Note: the PDK is modified. The flow below ran on IHP SG13G2 with a modified .lib file, in which the cells' delays, pin capacitances and power were randomly rescaled. The results are therefore not those of the original IHP SG13G2. The other PDK files (.lef, .gds, wire RC) are unchanged.

`src/rtl/fetch_unit.sv`:
```
// fetch_unit: single-entry instruction fetch stage feeding decode from an icache.
// PC drives iaddr directly; a one-deep ins register decouples fetch from decode stalls.
module fetch_unit #(
  parameter logic [31:0] PC_INIT = 32'h00000000
) (
  input  logic        CLK,
  input  logic        RST,
  input  logic        ihit,
  input  logic [31:0] iload,
  input  logic        stall,
  input  logic        redirect,
  input  logic [31:0] target,
  input  logic        halt,
  output logic        iREN,
  output logic [31:0] iaddr,
  output logic [31:0] ins,
  output logic        ins_valid,
  output logic [31:0] npc,
  output logic [15:0] wait_cnt
);
  localparam logic [0:0] FETCH  = 1'b0;
  localparam logic [0:0] HALTED = 1'b1;
  logic [0:0]  r_state;
  logic [31:0] r_pc;
  logic [31:0] r_ins;
  logic [31:0] r_npc;
  logic        r_valid;
  logic [15:0] r_wait;
  logic        w_ren;
  logic        w_accept;
  logic [31:0] w_pc_inc;
  // iREN depends only on registered state and stall, never on ihit/iload
  assign w_ren     = (r_state == FETCH) && (!r_valid || !stall);
  assign w_accept  = w_ren && ihit;
  assign w_pc_inc  = r_pc + 32'd4;
  assign iREN      = w_ren;
  assign iaddr     = r_pc;
  assign ins       = r_ins;
  assign npc       = r_npc;
  assign ins_valid = r_valid;
  assign wait_cnt  = r_wait;
  always_ff @(posedge CLK) begin
    if (RST) begin
      r_state <= FETCH;
      r_pc    <= {PC_INIT[31:2], 2'b00};
      r_ins   <= '0;
      r_npc   <= '0;
      r_valid <= 1'b0;
      r_wait  <= '0;
    end else begin
      if (w_ren && !ihit && r_wait != 16'hFFFF)
        r_wait <= r_wait + 16'd1;
      if (r_state == FETCH) begin
        if (halt) begin
          r_state <= HALTED;
          r_valid <= 1'b0;
        end else if (redirect) begin
          r_pc    <= {target[31:2], 2'b00};
          r_valid <= 1'b0;
        end else if (w_accept) begin
          r_ins   <= iload;
          r_npc   <= w_pc_inc;
          r_valid <= 1'b1;
          r_pc    <= w_pc_inc;
        end else if (r_valid && !stall) begin
          r_valid <= 1'b0;
        end
      end
    end
  end
endmodule

```
`config.mk`:
```
export PLATFORM = ihp-sg13g2
export DESIGN_NAME = fetch_unit
export DESIGN_NICKNAME = d
export VERILOG_FILES = /design/src/rtl/fetch_unit.sv
export SDC_FILE = /design/constraint.sdc
export NUM_CORES = 1
export LEC_CHECK = 0
export ABC_AREA = 1
export BUFFER_PORTS_ARGS = -buffer_cell sg13g2_buf_2
export CORE_MARGIN = 24
export CORE_UTILIZATION = 35
export DETAILED_ROUTE_END_ITERATION = 16
export LIB_FILES = /design/modified/sg13g2_stdcell_typ_1p20V_25C.lib
export PLACE_DENSITY = 0.61
export SYNTH_ARGS = -nofsm -noshare
export SYNTH_HDL_FRONTEND = slang
export SYNTH_SLANG_ARGS = --single-unit
```
`constraint.sdc`:
```
create_clock -name CLK -period 5 [get_ports CLK]
set_input_delay 0.25 -clock CLK [delete_from_list [all_inputs] [get_ports CLK]]
set_output_delay 0.25 -clock CLK [all_outputs]
set_load 0.03 [all_outputs]
```
`ihp-sg13g2_excerpts/config.mk`:
```
# From ihp-sg13g2/config.mk (excerpt)
# A value set with ?= is a default, which the design's own settings replace.
export DONT_USE_CELLS += \
sg13g2_lgcp_1 \
sg13g2_sighold \
sg13g2_slgcp_1 \
sg13g2_dfrbp_2
export MIN_ROUTING_LAYER    ?= Metal2
export MAX_ROUTING_LAYER    ?= Metal5
```
`ihp-sg13g2_excerpts/tech.lef`:
```
# From ihp-sg13g2/lef/sg13g2_tech.lef (excerpt)
LAYER Metal2
  TYPE ROUTING ;
  DIRECTION VERTICAL ;
  PITCH 0.48 ;
  WIDTH 0.20 ;
END Metal2
LAYER Metal3
  TYPE ROUTING ;
  DIRECTION HORIZONTAL ;
  PITCH 0.42 ;
  WIDTH 0.20 ;
END Metal3
LAYER Metal4
  TYPE ROUTING ;
  DIRECTION VERTICAL ;
  PITCH 0.48 ;
  WIDTH 0.20 ;
END Metal4
LAYER Metal5
  TYPE ROUTING ;
  DIRECTION HORIZONTAL ;
  PITCH 0.42 ;
  WIDTH 0.20 ;
END Metal5
# From ihp-sg13g2/lef/sg13g2_stdcell.lef (excerpt)
SITE CoreSite
  CLASS CORE ;
  SIZE 0.48 BY 3.78 ;
END CoreSite
```
`ihp-sg13g2_excerpts/setRC.tcl`:
```
# From ihp-sg13g2/setRC.tcl (excerpt)
# Resistance in kohm and capacitance in pF, per um of wire. Final timing uses extracted values instead.
set_layer_rc -layer Metal2 -resistance 2.53519E-03 -capacitance 1.69121E-04
set_layer_rc -layer Metal3 -resistance 1.54329E-03 -capacitance 1.82832E-04
set_layer_rc -layer Metal4 -resistance 6.31424E-04 -capacitance 1.66454E-04
set_layer_rc -layer Metal5 -resistance 6.84051E-04 -capacitance 8.57431E-05
set_wire_rc -signal -resistance 2.07259E-03 -capacitance 1.73072E-04
set_wire_rc -clock -resistance 2.48603E-03 -capacitance 1.44812E-04
```
`ihp-sg13g2_excerpts/modified/cells.lib`:
```
/* modified .lib (not the original values) */
/* Excerpt of the modified library that the flow read. It holds, for a selection of cell families,
   the type with the most total area after synthesis. It also covers part of the worst setup path
   after layout. Delay tables are given for some arcs of that path, cut to the rows and columns near
   its slews and loads. Of an arc's conditions, only those that set its delay on the path are kept.
   Further tables are examples, with their first few index points only. Everything else is left out.
   */
/* /design/modified/sg13g2_stdcell_typ_1p20V_25C.lib (modified) */
library (sg13g2_stdcell_typ_1p20V_25C) {
  delay_model : table_lookup;
  capacitive_load_unit (1,pf);
  leakage_power_unit : "1pW";
  time_unit : "1ns";
  voltage_unit : "1V";
  nom_voltage : 1.2;
  power_lut_template (POWER_7x7ds1) {
    variable_1 : input_transition_time;
    variable_2 : total_output_net_capacitance;
  }
  lu_table_template (TIMING_DELAY_7x7ds1) {
    variable_1 : input_net_transition;
    variable_2 : total_output_net_capacitance;
  }
  power_lut_template (passive_POWER_7x1ds1) {
    variable_1 : input_transition_time;
  }
  cell (sg13g2_a21oi_1) {
    area : 9.072;
    cell_leakage_power : 107.608;
    pin (Y) {
      direction : "output";
      function : "!((A1*A2)+B1)";
      internal_power () {
        related_pin : "B1";
        rise_power (POWER_7x7ds1) {
          index_1 ("0.0186, 0.0966");
          index_2 ("0.001, 0.0234");
          values ( \
            "0.00160949, 0.00193062", \
            "0.00156683, 0.00175201" \
          );
        }
      }
    }
    pin (A1) {
      direction : "input";
      capacitance : 0.00229058;
    }
    pin (A2) {
      direction : "input";
      capacitance : 0.00231761;
    }
    pin (B1) {
      direction : "input";
      capacitance : 0.0021875;
    }
  }
  cell (sg13g2_a21oi_2) {
    area : 14.5152;
    pin (Y) {
      direction : "output";
      function : "!((A1*A2)+B1)";
      timing () {
        related_pin : "A1";
        timing_sense : negative_unate;
        timing_type : combinational;
        cell_rise (TIMING_DELAY_7x7ds1) {
          index_1 ("0.0186, 0.0966");
          index_2 ("0.001, 0.0468");
          values ( \
            "0.0401278, 0.167809", \
            "0.06326, 0.198239" \
          );
        }
      }
    }
    pin (A1) {
      direction : "input";
      capacitance : 0.00441791;
    }
    pin (A2) {
      direction : "input";
      capacitance : 0.00462101;
    }
    pin (B1) {
      direction : "input";
      capacitance : 0.00428648;
    }
  }
  cell (sg13g2_and2_1) {
    area : 9.072;
    cell_leakage_power : 147.243;
    pin (X) {
      direction : "output";
      function : "(A*B)";
      timing () {
        related_pin : "A";
        timing_sense : positive_unate;
        timing_type : combinational;
        cell_rise (TIMING_DELAY_7x7ds1) {
          index_1 ("0.0186, 0.0966, 0.174");
          index_2 ("0.001, 0.0234");
          values ( \
            "0.0895016, 0.182361", \
            "0.132958, 0.227131", \
            "0.161475, 0.256763" \
          );
        }
      }
    }
    pin (A) {
      direction : "input";
      capacitance : 0.00256799;
    }
    pin (B) {
      direction : "input";
      capacitance : 0.00256148;
    }
  }
  cell (sg13g2_buf_1) {
    area : 7.2576;
    cell_leakage_power : 76.1187;
    pin (X) {
      direction : "output";
      function : "A";
      timing () {
        related_pin : "A";
        timing_sense : positive_unate;
        timing_type : combinational;
        cell_rise (TIMING_DELAY_7x7ds1) {
          index_1 ("0.0186, 0.0966, 0.174");
          index_2 ("0.001, 0.0234, 0.039");
          values ( \
            "0.0492039, 0.114162, 0.157302", \
            "0.0821446, 0.147736, 0.190946", \
            "0.10275, 0.169071, 0.2122" \
          );
        }
      }
    }
    pin (A) {
      direction : "input";
      capacitance : 0.00201442;
    }
  }
  cell (sg13g2_dfrbpq_1) {
    area : 48.9888;
    cell_leakage_power : 352.256;
    pin (Q) {
      direction : "output";
      function : "IQ";
      timing () {
        related_pin : "CLK";
        timing_sense : non_unate;
        timing_type : rising_edge;
        cell_rise (TIMING_DELAY_7x7ds1) {
          index_1 ("0.0186, 0.0966, 0.174");
          index_2 ("0.001, 0.0234, 0.039");
          values ( \
            "0.193827, 0.274729, 0.328441", \
            "0.240415, 0.32203, 0.375886", \
            "0.272244, 0.35371, 0.407552" \
          );
        }
      }
    }
    pin (CLK) {
      direction : "input";
      capacitance : 0.00218805;
      internal_power () {
        rise_power (passive_POWER_7x1ds1) {
          index_1 ("0.0186, 0.0966");
          values ( \
            "0.00983165, 0.00948784" \
          );
        }
      }
    }
    pin (D) {
      direction : "input";
      capacitance : 0.0011215;
    }
    pin (RESET_B) {
      direction : "input";
      capacitance : 0.00401846;
    }
    ff (IQ,IQN) {
      clear : "RESET_B'";
      clocked_on : "CLK";
      next_state : "D";
    }
  }
  cell (sg13g2_inv_1) {
    area : 5.4432;
    cell_leakage_power : 49.1425;
    pin (Y) {
      direction : "output";
      function : "!(A)";
      timing () {
        related_pin : "A";
        timing_sense : negative_unate;
        timing_type : combinational;
        cell_fall (TIMING_DELAY_7x7ds1) {
          index_1 ("0.0966, 0.174, 0.3294");
          index_2 ("0.001, 0.0234, 0.039");
          values ( \
            "0.0619074, 0.183846, 0.242552", \
            "0.0786346, 0.236956, 0.306028", \
            "0.0997902, 0.31643, 0.405534" \
          );
        }
      }
    }
    pin (A) {
      direction : "input";
      capacitance : 0.0026954;
    }
  }
  cell (sg13g2_nand2_1) {
    area : 7.2576;
    cell_leakage_power : 60.9342;
    pin (Y) {
      direction : "output";
      function : "!(A*B)";
    }
    pin (A) {
      direction : "input";
      capacitance : 0.00259734;
    }
    pin (B) {
      direction : "input";
      capacitance : 0.00268031;
    }
  }
  cell (sg13g2_nand3_1) {
    area : 9.072;
    pin (Y) {
      direction : "output";
      function : "!(A*B*C)";
      timing () {
        related_pin : "A";
        timing_sense : negative_unate;
        timing_type : combinational;
        cell_fall (TIMING_DELAY_7x7ds1) {
          index_1 ("0.0186, 0.0966, 0.174");
          index_2 ("0.001, 0.0234, 0.039");
          values ( \
            "0.0610621, 0.250538, 0.379895", \
            "0.0964946, 0.301743, 0.431837", \
            "0.11903, 0.350737, 0.483406" \
          );
        }
      }
    }
    pin (A) {
      direction : "input";
      capacitance : 0.00259179;
    }
    pin (B) {
      direction : "input";
      capacitance : 0.00270854;
    }
    pin (C) {
      direction : "input";
      capacitance : 0.00268125;
    }
  }
  cell (sg13g2_nor2_1) {
    area : 7.2576;
    cell_leakage_power : 82.0943;
    pin (Y) {
      direction : "output";
      function : "!(A+B)";
    }
    pin (A) {
      direction : "input";
      capacitance : 0.00246295;
    }
    pin (B) {
      direction : "input";
      capacitance : 0.00236444;
    }
  }
  cell (sg13g2_nor2b_2) {
    area : 12.7008;
    pin (Y) {
      direction : "output";
      function : "!(A+!B_N)";
      timing () {
        related_pin : "A";
        timing_sense : negative_unate;
        timing_type : combinational;
        cell_rise (TIMING_DELAY_7x7ds1) {
          index_1 ("0.0186, 0.0966, 0.174, 0.3294");
          index_2 ("0.001, 0.0468");
          values ( \
            "0.0556066, 0.302122", \
            "0.0928626, 0.36606", \
            "0.111683, 0.426838", \
            "0.137834, 0.531532" \
          );
        }
      }
    }
    pin (A) {
      direction : "input";
      capacitance : 0.00459404;
    }
    pin (B_N) {
      direction : "input";
      capacitance : 0.00217118;
    }
  }
  cell (sg13g2_o21ai_1) {
    area : 9.072;
    cell_leakage_power : 72.1848;
    pin (Y) {
      direction : "output";
      function : "!((A1+A2)*B1)";
      timing () {
        related_pin : "A1";
        timing_sense : negative_unate;
        timing_type : combinational;
        cell_rise (TIMING_DELAY_7x7ds1) {
          index_1 ("0.0186, 0.0966");
          index_2 ("0.001, 0.0234, 0.039");
          values ( \
            "0.0634994, 0.212446, 0.314435", \
            "0.0905809, 0.24323, 0.345488" \
          );
        }
      }
      internal_power () {
        related_pin : "B1";
        rise_power (POWER_7x7ds1) {
          index_1 ("0.0186, 0.0966");
          index_2 ("0.001, 0.0234");
          values ( \
            "0.00110473, 0.00143974", \
            "0.00100468, 0.00128577" \
          );
        }
      }
    }
    pin (A1) {
      direction : "input";
      capacitance : 0.00340527;
    }
    pin (A2) {
      direction : "input";
      capacitance : 0.00337401;
    }
    pin (B1) {
      direction : "input";
      capacitance : 0.00324173;
    }
  }
  cell (sg13g2_tiehi) {
    area : 7.2576;
    cell_leakage_power : 37.1623;
    pin (L_HI) {
      direction : "output";
      function : "1";
    }
  }
  cell (sg13g2_xnor2_1) {
    area : 14.5152;
    cell_leakage_power : 112.965;
    pin (Y) {
      direction : "output";
      function : "!(A^B)";
    }
    pin (A) {
      direction : "input";
      capacitance : 0.00404769;
    }
    pin (B) {
      direction : "input";
      capacitance : 0.00366358;
    }
  }
  cell (sg13g2_xor2_1) {
    area : 14.5152;
    pin (X) {
      direction : "output";
      function : "(A^B)";
      timing () {
        related_pin : "B";
        timing_sense : positive_unate;
        timing_type : combinational;
        when : "!A";
        cell_rise (TIMING_DELAY_7x7ds1) {
          index_1 ("0.0966, 0.174");
          index_2 ("0.001, 0.0234");
          values ( \
            "0.102991, 0.229731", \
            "0.123644, 0.250458" \
          );
        }
      }
    }
    pin (A) {
      direction : "input";
      capacitance : 0.00413659;
    }
    pin (B) {
      direction : "input";
      capacitance : 0.00369764;
    }
  }
}
```
The following results are with the modified .lib, not the original.
The excerpt's cells in the synthesized netlist
{"cell": "dfrbpq_1", "n": 110, "area_um2": 5388.8}
{"cell": "a21oi_1", "n": 118, "area_um2": 1070.5}
{"cell": "o21ai_1", "n": 68, "area_um2": 616.9}
{"cell": "inv_1", "n": 108, "area_um2": 587.9}
{"cell": "nand2_1", "n": 69, "area_um2": 500.8}
{"cell": "buf_1", "n": 42, "area_um2": 304.8}
{"cell": "nor2_1", "n": 40, "area_um2": 290.3}
{"cell": "xnor2_1", "n": 11, "area_um2": 159.7}
{"cell": "and2_1", "n": 7, "area_um2": 63.5}
{"cell": "nor2b_2", "n": 5, "area_um2": 63.5}
{"cell": "xor2_1", "n": 4, "area_um2": 58.1}
{"cell": "nand3_1", "n": 6, "area_um2": 54.4}
{"cell": "a21oi_2", "n": 1, "area_um2": 14.5}
{"cell": "tiehi", "n": 1, "area_um2": 7.3}
{"cell": "types not in the excerpt (12)", "n": 59, "area_um2": 613.3}
{"cell": "total", "n": 649, "area_um2": 9794.1}

Cell delays on the worst setup path of the routed design
Extracted parasitics: loads include the wires, and delays are computed at the effective capacitance, not at the whole load.
{"block": "layout_path_start", "path_kind": "reg2reg", "launch_clock_arrival_ns": 0.2756}
{"cell": "dfrbpq_1", "pins": "CLK to Q", "edge_in_out": "rise to rise", "wire_delay_in_ns": 0.0000, "input_transition_ns": 0.0271, "output_load_pF": 0.0222, "arc_delay_ns": 0.2753, "out_arrival_ns": 0.5509}
{"cell": "nand3_1", "pins": "A to Y", "edge_in_out": "rise to fall", "wire_delay_in_ns": 0.0001, "input_transition_ns": 0.1201, "output_load_pF": 0.0107, "arc_delay_ns": 0.1961, "out_arrival_ns": 0.7471}
{"cell": "nor2b_2", "pins": "A to Y", "edge_in_out": "fall to rise", "wire_delay_in_ns": 0.0001, "input_transition_ns": 0.1676, "output_load_pF": 0.0152, "arc_delay_ns": 0.2069, "out_arrival_ns": 0.9541}
{"cell": "nand4_1", "pins": "A to Y", "edge_in_out": "rise to fall", "wire_delay_in_ns": 0.0003, "input_transition_ns": 0.1783, "output_load_pF": 0.0091, "arc_delay_ns": 0.2440, "out_arrival_ns": 1.1984}
{"cell": "nor2b_2", "pins": "A to Y", "edge_in_out": "fall to rise", "wire_delay_in_ns": 0.0001, "input_transition_ns": 0.2084, "output_load_pF": 0.0135, "arc_delay_ns": 0.2082, "out_arrival_ns": 1.4067}
{"cell": "nand4_1", "pins": "A to Y", "edge_in_out": "rise to fall", "wire_delay_in_ns": 0.0001, "input_transition_ns": 0.1767, "output_load_pF": 0.0100, "arc_delay_ns": 0.2540, "out_arrival_ns": 1.6607}
{"cell": "nor2b_2", "pins": "A to Y", "edge_in_out": "fall to rise", "wire_delay_in_ns": 0.0001, "input_transition_ns": 0.2192, "output_load_pF": 0.0152, "arc_delay_ns": 0.2240, "out_arrival_ns": 1.8848}
{"cell": "nand4_1", "pins": "A to Y", "edge_in_out": "rise to fall", "wire_delay_in_ns": 0.0002, "input_transition_ns": 0.1913, "output_load_pF": 0.0120, "arc_delay_ns": 0.2858, "out_arrival_ns": 2.1708}
{"cell": "nor3_2", "pins": "C to Y", "edge_in_out": "fall to rise", "wire_delay_in_ns": 0.0001, "input_transition_ns": 0.2511, "output_load_pF": 0.0213, "arc_delay_ns": 0.3691, "out_arrival_ns": 2.5400}
{"cell": "nand4_1", "pins": "A to Y", "edge_in_out": "rise to fall", "wire_delay_in_ns": 0.0005, "input_transition_ns": 0.3428, "output_load_pF": 0.0114, "arc_delay_ns": 0.3333, "out_arrival_ns": 2.8738}
{"cell": "nor2b_2", "pins": "A to Y", "edge_in_out": "fall to rise", "wire_delay_in_ns": 0.0001, "input_transition_ns": 0.2843, "output_load_pF": 0.0227, "arc_delay_ns": 0.3058, "out_arrival_ns": 3.1798}
{"cell": "nand2_2", "pins": "A to Y", "edge_in_out": "rise to fall", "wire_delay_in_ns": 0.0001, "input_transition_ns": 0.2668, "output_load_pF": 0.0103, "arc_delay_ns": 0.1450, "out_arrival_ns": 3.3249}
{"cell": "nor2b_2", "pins": "A to Y", "edge_in_out": "fall to rise", "wire_delay_in_ns": 0.0000, "input_transition_ns": 0.1084, "output_load_pF": 0.0049, "arc_delay_ns": 0.1194, "out_arrival_ns": 3.4443}
{"cell": "xor2_1", "pins": "B to X", "edge_in_out": "rise to rise", "wire_delay_in_ns": 0.0000, "input_transition_ns": 0.0973, "output_load_pF": 0.0121, "arc_delay_ns": 0.1657, "out_arrival_ns": 3.6101}
{"cell": "inv_1", "pins": "A to Y", "edge_in_out": "rise to fall", "wire_delay_in_ns": 0.0001, "input_transition_ns": 0.1242, "output_load_pF": 0.0068, "arc_delay_ns": 0.1026, "out_arrival_ns": 3.7127}
{"cell": "a21oi_2", "pins": "A1 to Y", "edge_in_out": "fall to rise", "wire_delay_in_ns": 0.0001, "input_transition_ns": 0.0699, "output_load_pF": 0.0014, "arc_delay_ns": 0.0564, "out_arrival_ns": 3.7692}
{"block": "layout_path_end", "t_arrival_ns": 3.7692, "required_time_ns": 5.1312, "path_slack_ns": 1.3620}

The following results are with the modified .lib, not the original.
==> out/qor.yml <==
holdPathStages: 3
chipWidth_um: 215
clock_latency_ns: 0.28
floorplan.initialDensity_pct: 36.1
maxCapViolations: 0
total_of_endpoints_with_negative_setup_slack_in_the_final_report: 0
netlist_area_um2: 9790
timing.final.max_slew_violations: 0
mostFrequentLayoutCells: "buf_2, a21oi_1, dfrbpq_1, tiehi, inv_1"
outcome: "finished with violations"
worst_r2r_path_depth: 15
reg2reg_setup_slack_ns: 1.36
clkTransAtPathRegs_ns: 0.03
cpMostUsedCell: "nor2b_2"
cts_max_path_buffers: 2
timing.hold.worst.class: "in2reg"
fmax_ghz: 0.275
final.setup_skew_ns: 0.00310
period_minus_slack_ns: 3.64
critical_path_class: "reg2reg"
timing.critical_path.arrival_ns: 3.77
synth.yosys.seq_area_share_pct: 55.0
failed_checks: "fanout limit"
drt-metal2-wl_um: 12700
cp-start-kind: "flop"
number_of_max_fanout_violations_in_the_final_report: 1
fp.coreArea_um2: 27200
rsz0062_at_grt: "no"
sink_count_of_the_clock_tree: 110
cp_cell_sequence: "nand3_1 -> nor2b_2 -> nand4_1 -> nor2b_2 -> nand4_1 -> nor2b_2 -> nand4_1 -> nor3_2 -> nand4_1 -> nor2b_2 -> nand2_2 -> nor2b_2 -> xor2_1 -> inv_1 -> a21oi_2"
metal4RoutedLength_um: 187
portBuffers: 177
die_area_um2: 46300
floorplan.die.height_um: 215
yosysTopAreaCellShare_pct: 55.0
largest_net_degree_at_the_start_of_global_routing: 17
routed-wl-metal3_um: 10300
post-cts-setup-buffers: 0
rows: 43
drc: 0
crit_required_ns: 5.13
min-delay-start: "iload[22]"
wire_length_of_the_first_global_routing_pass_um: 34900
setup-tns-final_ns: 0
cts-resized-gates: 0
post_cts_hold_buffer_count: 0
tapcell.inserted: 0
cts_inserted_buffers: 17
slew-limit-headroom_pct: 77.9
finalCritPeriodShare_pct: 72.8
syn_inst: 649
detail_route.vias_per_cell: 4.97
gr-usage-all-layers_pct: 6.83
drt-initial-drc-count: 257
cts-htree-levels: 4
synth_top_cell_by_area: "dfrbpq_1"
p_leak_nw: 612
number_of_iterations_in_the_first_detailed_routing_pass: 4
synth.ff_latch_count: 110
syn2layout_area_growth_pct: 33.3
grt_overflow_total: 0
synth_area_per_cell_um2: 15.1
crit-reg2reg-launch: "iaddr[2]$_SDFFE_PP0P_"
power_mw: 1.87
nets: 1038
io_pins: 184
final_antenna_net_count: 0
routed_wirelength_um: 23300
placement.setup.worst_slack_ns: 1.33
antenna_found_initial: 0
synth_area_leaders: "dfrbpq_1, a21oi_1, o21ai_1, inv_1, nand2_1"
routed-via-count: 4815
critical-path-slowest-cell: "nor3_2"
cts_tree: "done"
setup.worst_path.end_class: "flop"
critical-path-max-stage-delay_ns: 0.37
clock-root-buffer: "buf_8"
n_antenna_cell: 0
power-per-cell-area_nw_per_um2: 143
synthesis.yosys.warnings: 1
hold_path_end: "ins[22]$_SDFFE_PP0P_"
routabilityCongestion: 0.543
avgRoutedWirePerCell_um: 24.0
worst_pin_slew_ns: 0.555
commonest_non_fill_non_tap_cell_in_the_layout: "buf_2"
via_count_of_the_first_global_routing_pass: 5167
dp_hpwl_um: 19500
share_of_final_layout_standard_cells_stronger_than_drive_strength_1_pct: 21.2
vdd_ir_drop_max_mv: 4.70
worst_slack_setup_final_ns: 1.36
critical_path.max_fanout: 6
yosys.cell_types.count: 26
final-hold-violation-count: 0
worst_r2r_endpoint: "npc[28]$_SDFFE_PP0P_"
## worst max path at each step
stage | start | endpoint | slack (ns)
floorplan | iaddr[2]$_SDFFE_PP0P_ | npc[28]$_SDFFE_PP0P_ | 1.90
global placement | iaddr[2]$_SDFFE_PP0P_ | npc[28]$_SDFFE_PP0P_ | 1.41
detailed placement | iaddr[2]$_SDFFE_PP0P_ | npc[28]$_SDFFE_PP0P_ | 1.33
CTS | iaddr[2]$_SDFFE_PP0P_ | npc[28]$_SDFFE_PP0P_ | 1.31
global route | iaddr[2]$_SDFFE_PP0P_ | npc[28]$_SDFFE_PP0P_ | 0.78
finish | iaddr[2]$_SDFFE_PP0P_ | npc[28]$_SDFFE_PP0P_ | 1.36
## layout make-up
class | count | area [µm²]
tie cells | 114 | 827
repair buffers | 231 | 2000
inverters | 108 | 588
fillers | 1690 | 14100
flip-flops and latches | 110 | 5390
clock buffers | 19 | 767
multi-input cells | 386 | 3480
## power breakdown
group / total (mW) / internal, mW / switching, mW
Clock: 0.594 / 0.373 / 0.221
Combinational: 0.158 / 0.0469 / 0.111
Sequential: 1.12 / 1.10 / 0.0181
Total: 1.87 / 1.52 / 0.350
## registers in the layout, summed over array words and instances (netlist names)
signal     count
iaddr         30
wait_cnt      16
ins_valid      1
npc           30
r_state        1
ins           32
## per-layer routing
layer / share of wire (%) / GRT usage [%]
Metal2: 55 / 16.8
Metal4: 0.80 / 0
Metal5: 0 / 0
Metal3: 44 / 11.1
## critical path: cells and delay by family (launching register included)
family | cells | cell delay [ns]
AO/OA/AOI/OAI | 1 | 0.06
XOR/XNOR | 1 | 0.17
buffers and inverters | 1 | 0.10
flip-flops | 1 | 0.28
AND/OR/NAND/NOR | 12 | 2.90
## per-stage QoR
stage                     util [%]  cell area (µm²)  hold slack, ns  cells
final                         48.1            13100           0.151    968
after global routing          48.1            13100           0.129    968
after CTS                     48.1            13100           0.129    968
after detailed placement      45.2            12300           0.354    949
after global placement        45.2            12300           0.350    949
after floorplan                  -            10600           0.364    761
## cells in the mapped netlist
cell and instances:
a21oi_1 118, nand2_1 69, nor2b_1 4, nor2_1 40, nor2_2 1, xor2_1 4
and2_1 7, and3_1 2, nand2b_1 2, tiehi 1, nor2b_2 5, nor3_1 31
tielo 1, a221oi_1 8, nor4_1 1, buf_1 42, xnor2_1 11, dfrbpq_1 110
inv_1 108, nand3_1 6, nand4_1 6, a21oi_2 1, nor3_2 1, nand2_2 1
o21ai_1 68, buf_4 1
## kinds of logic after synthesis
logic type      count (synthesis)  share of synthesized area, %
compound gates                195                          18.6
xor+xnor                       15                          2.22
buf+inv                       151                          9.26
flops                         110                          55.0
other cells                     2                         0.148
simple gates                  176                          14.8
Note: power is estimated with default switching activity, not from simulation.
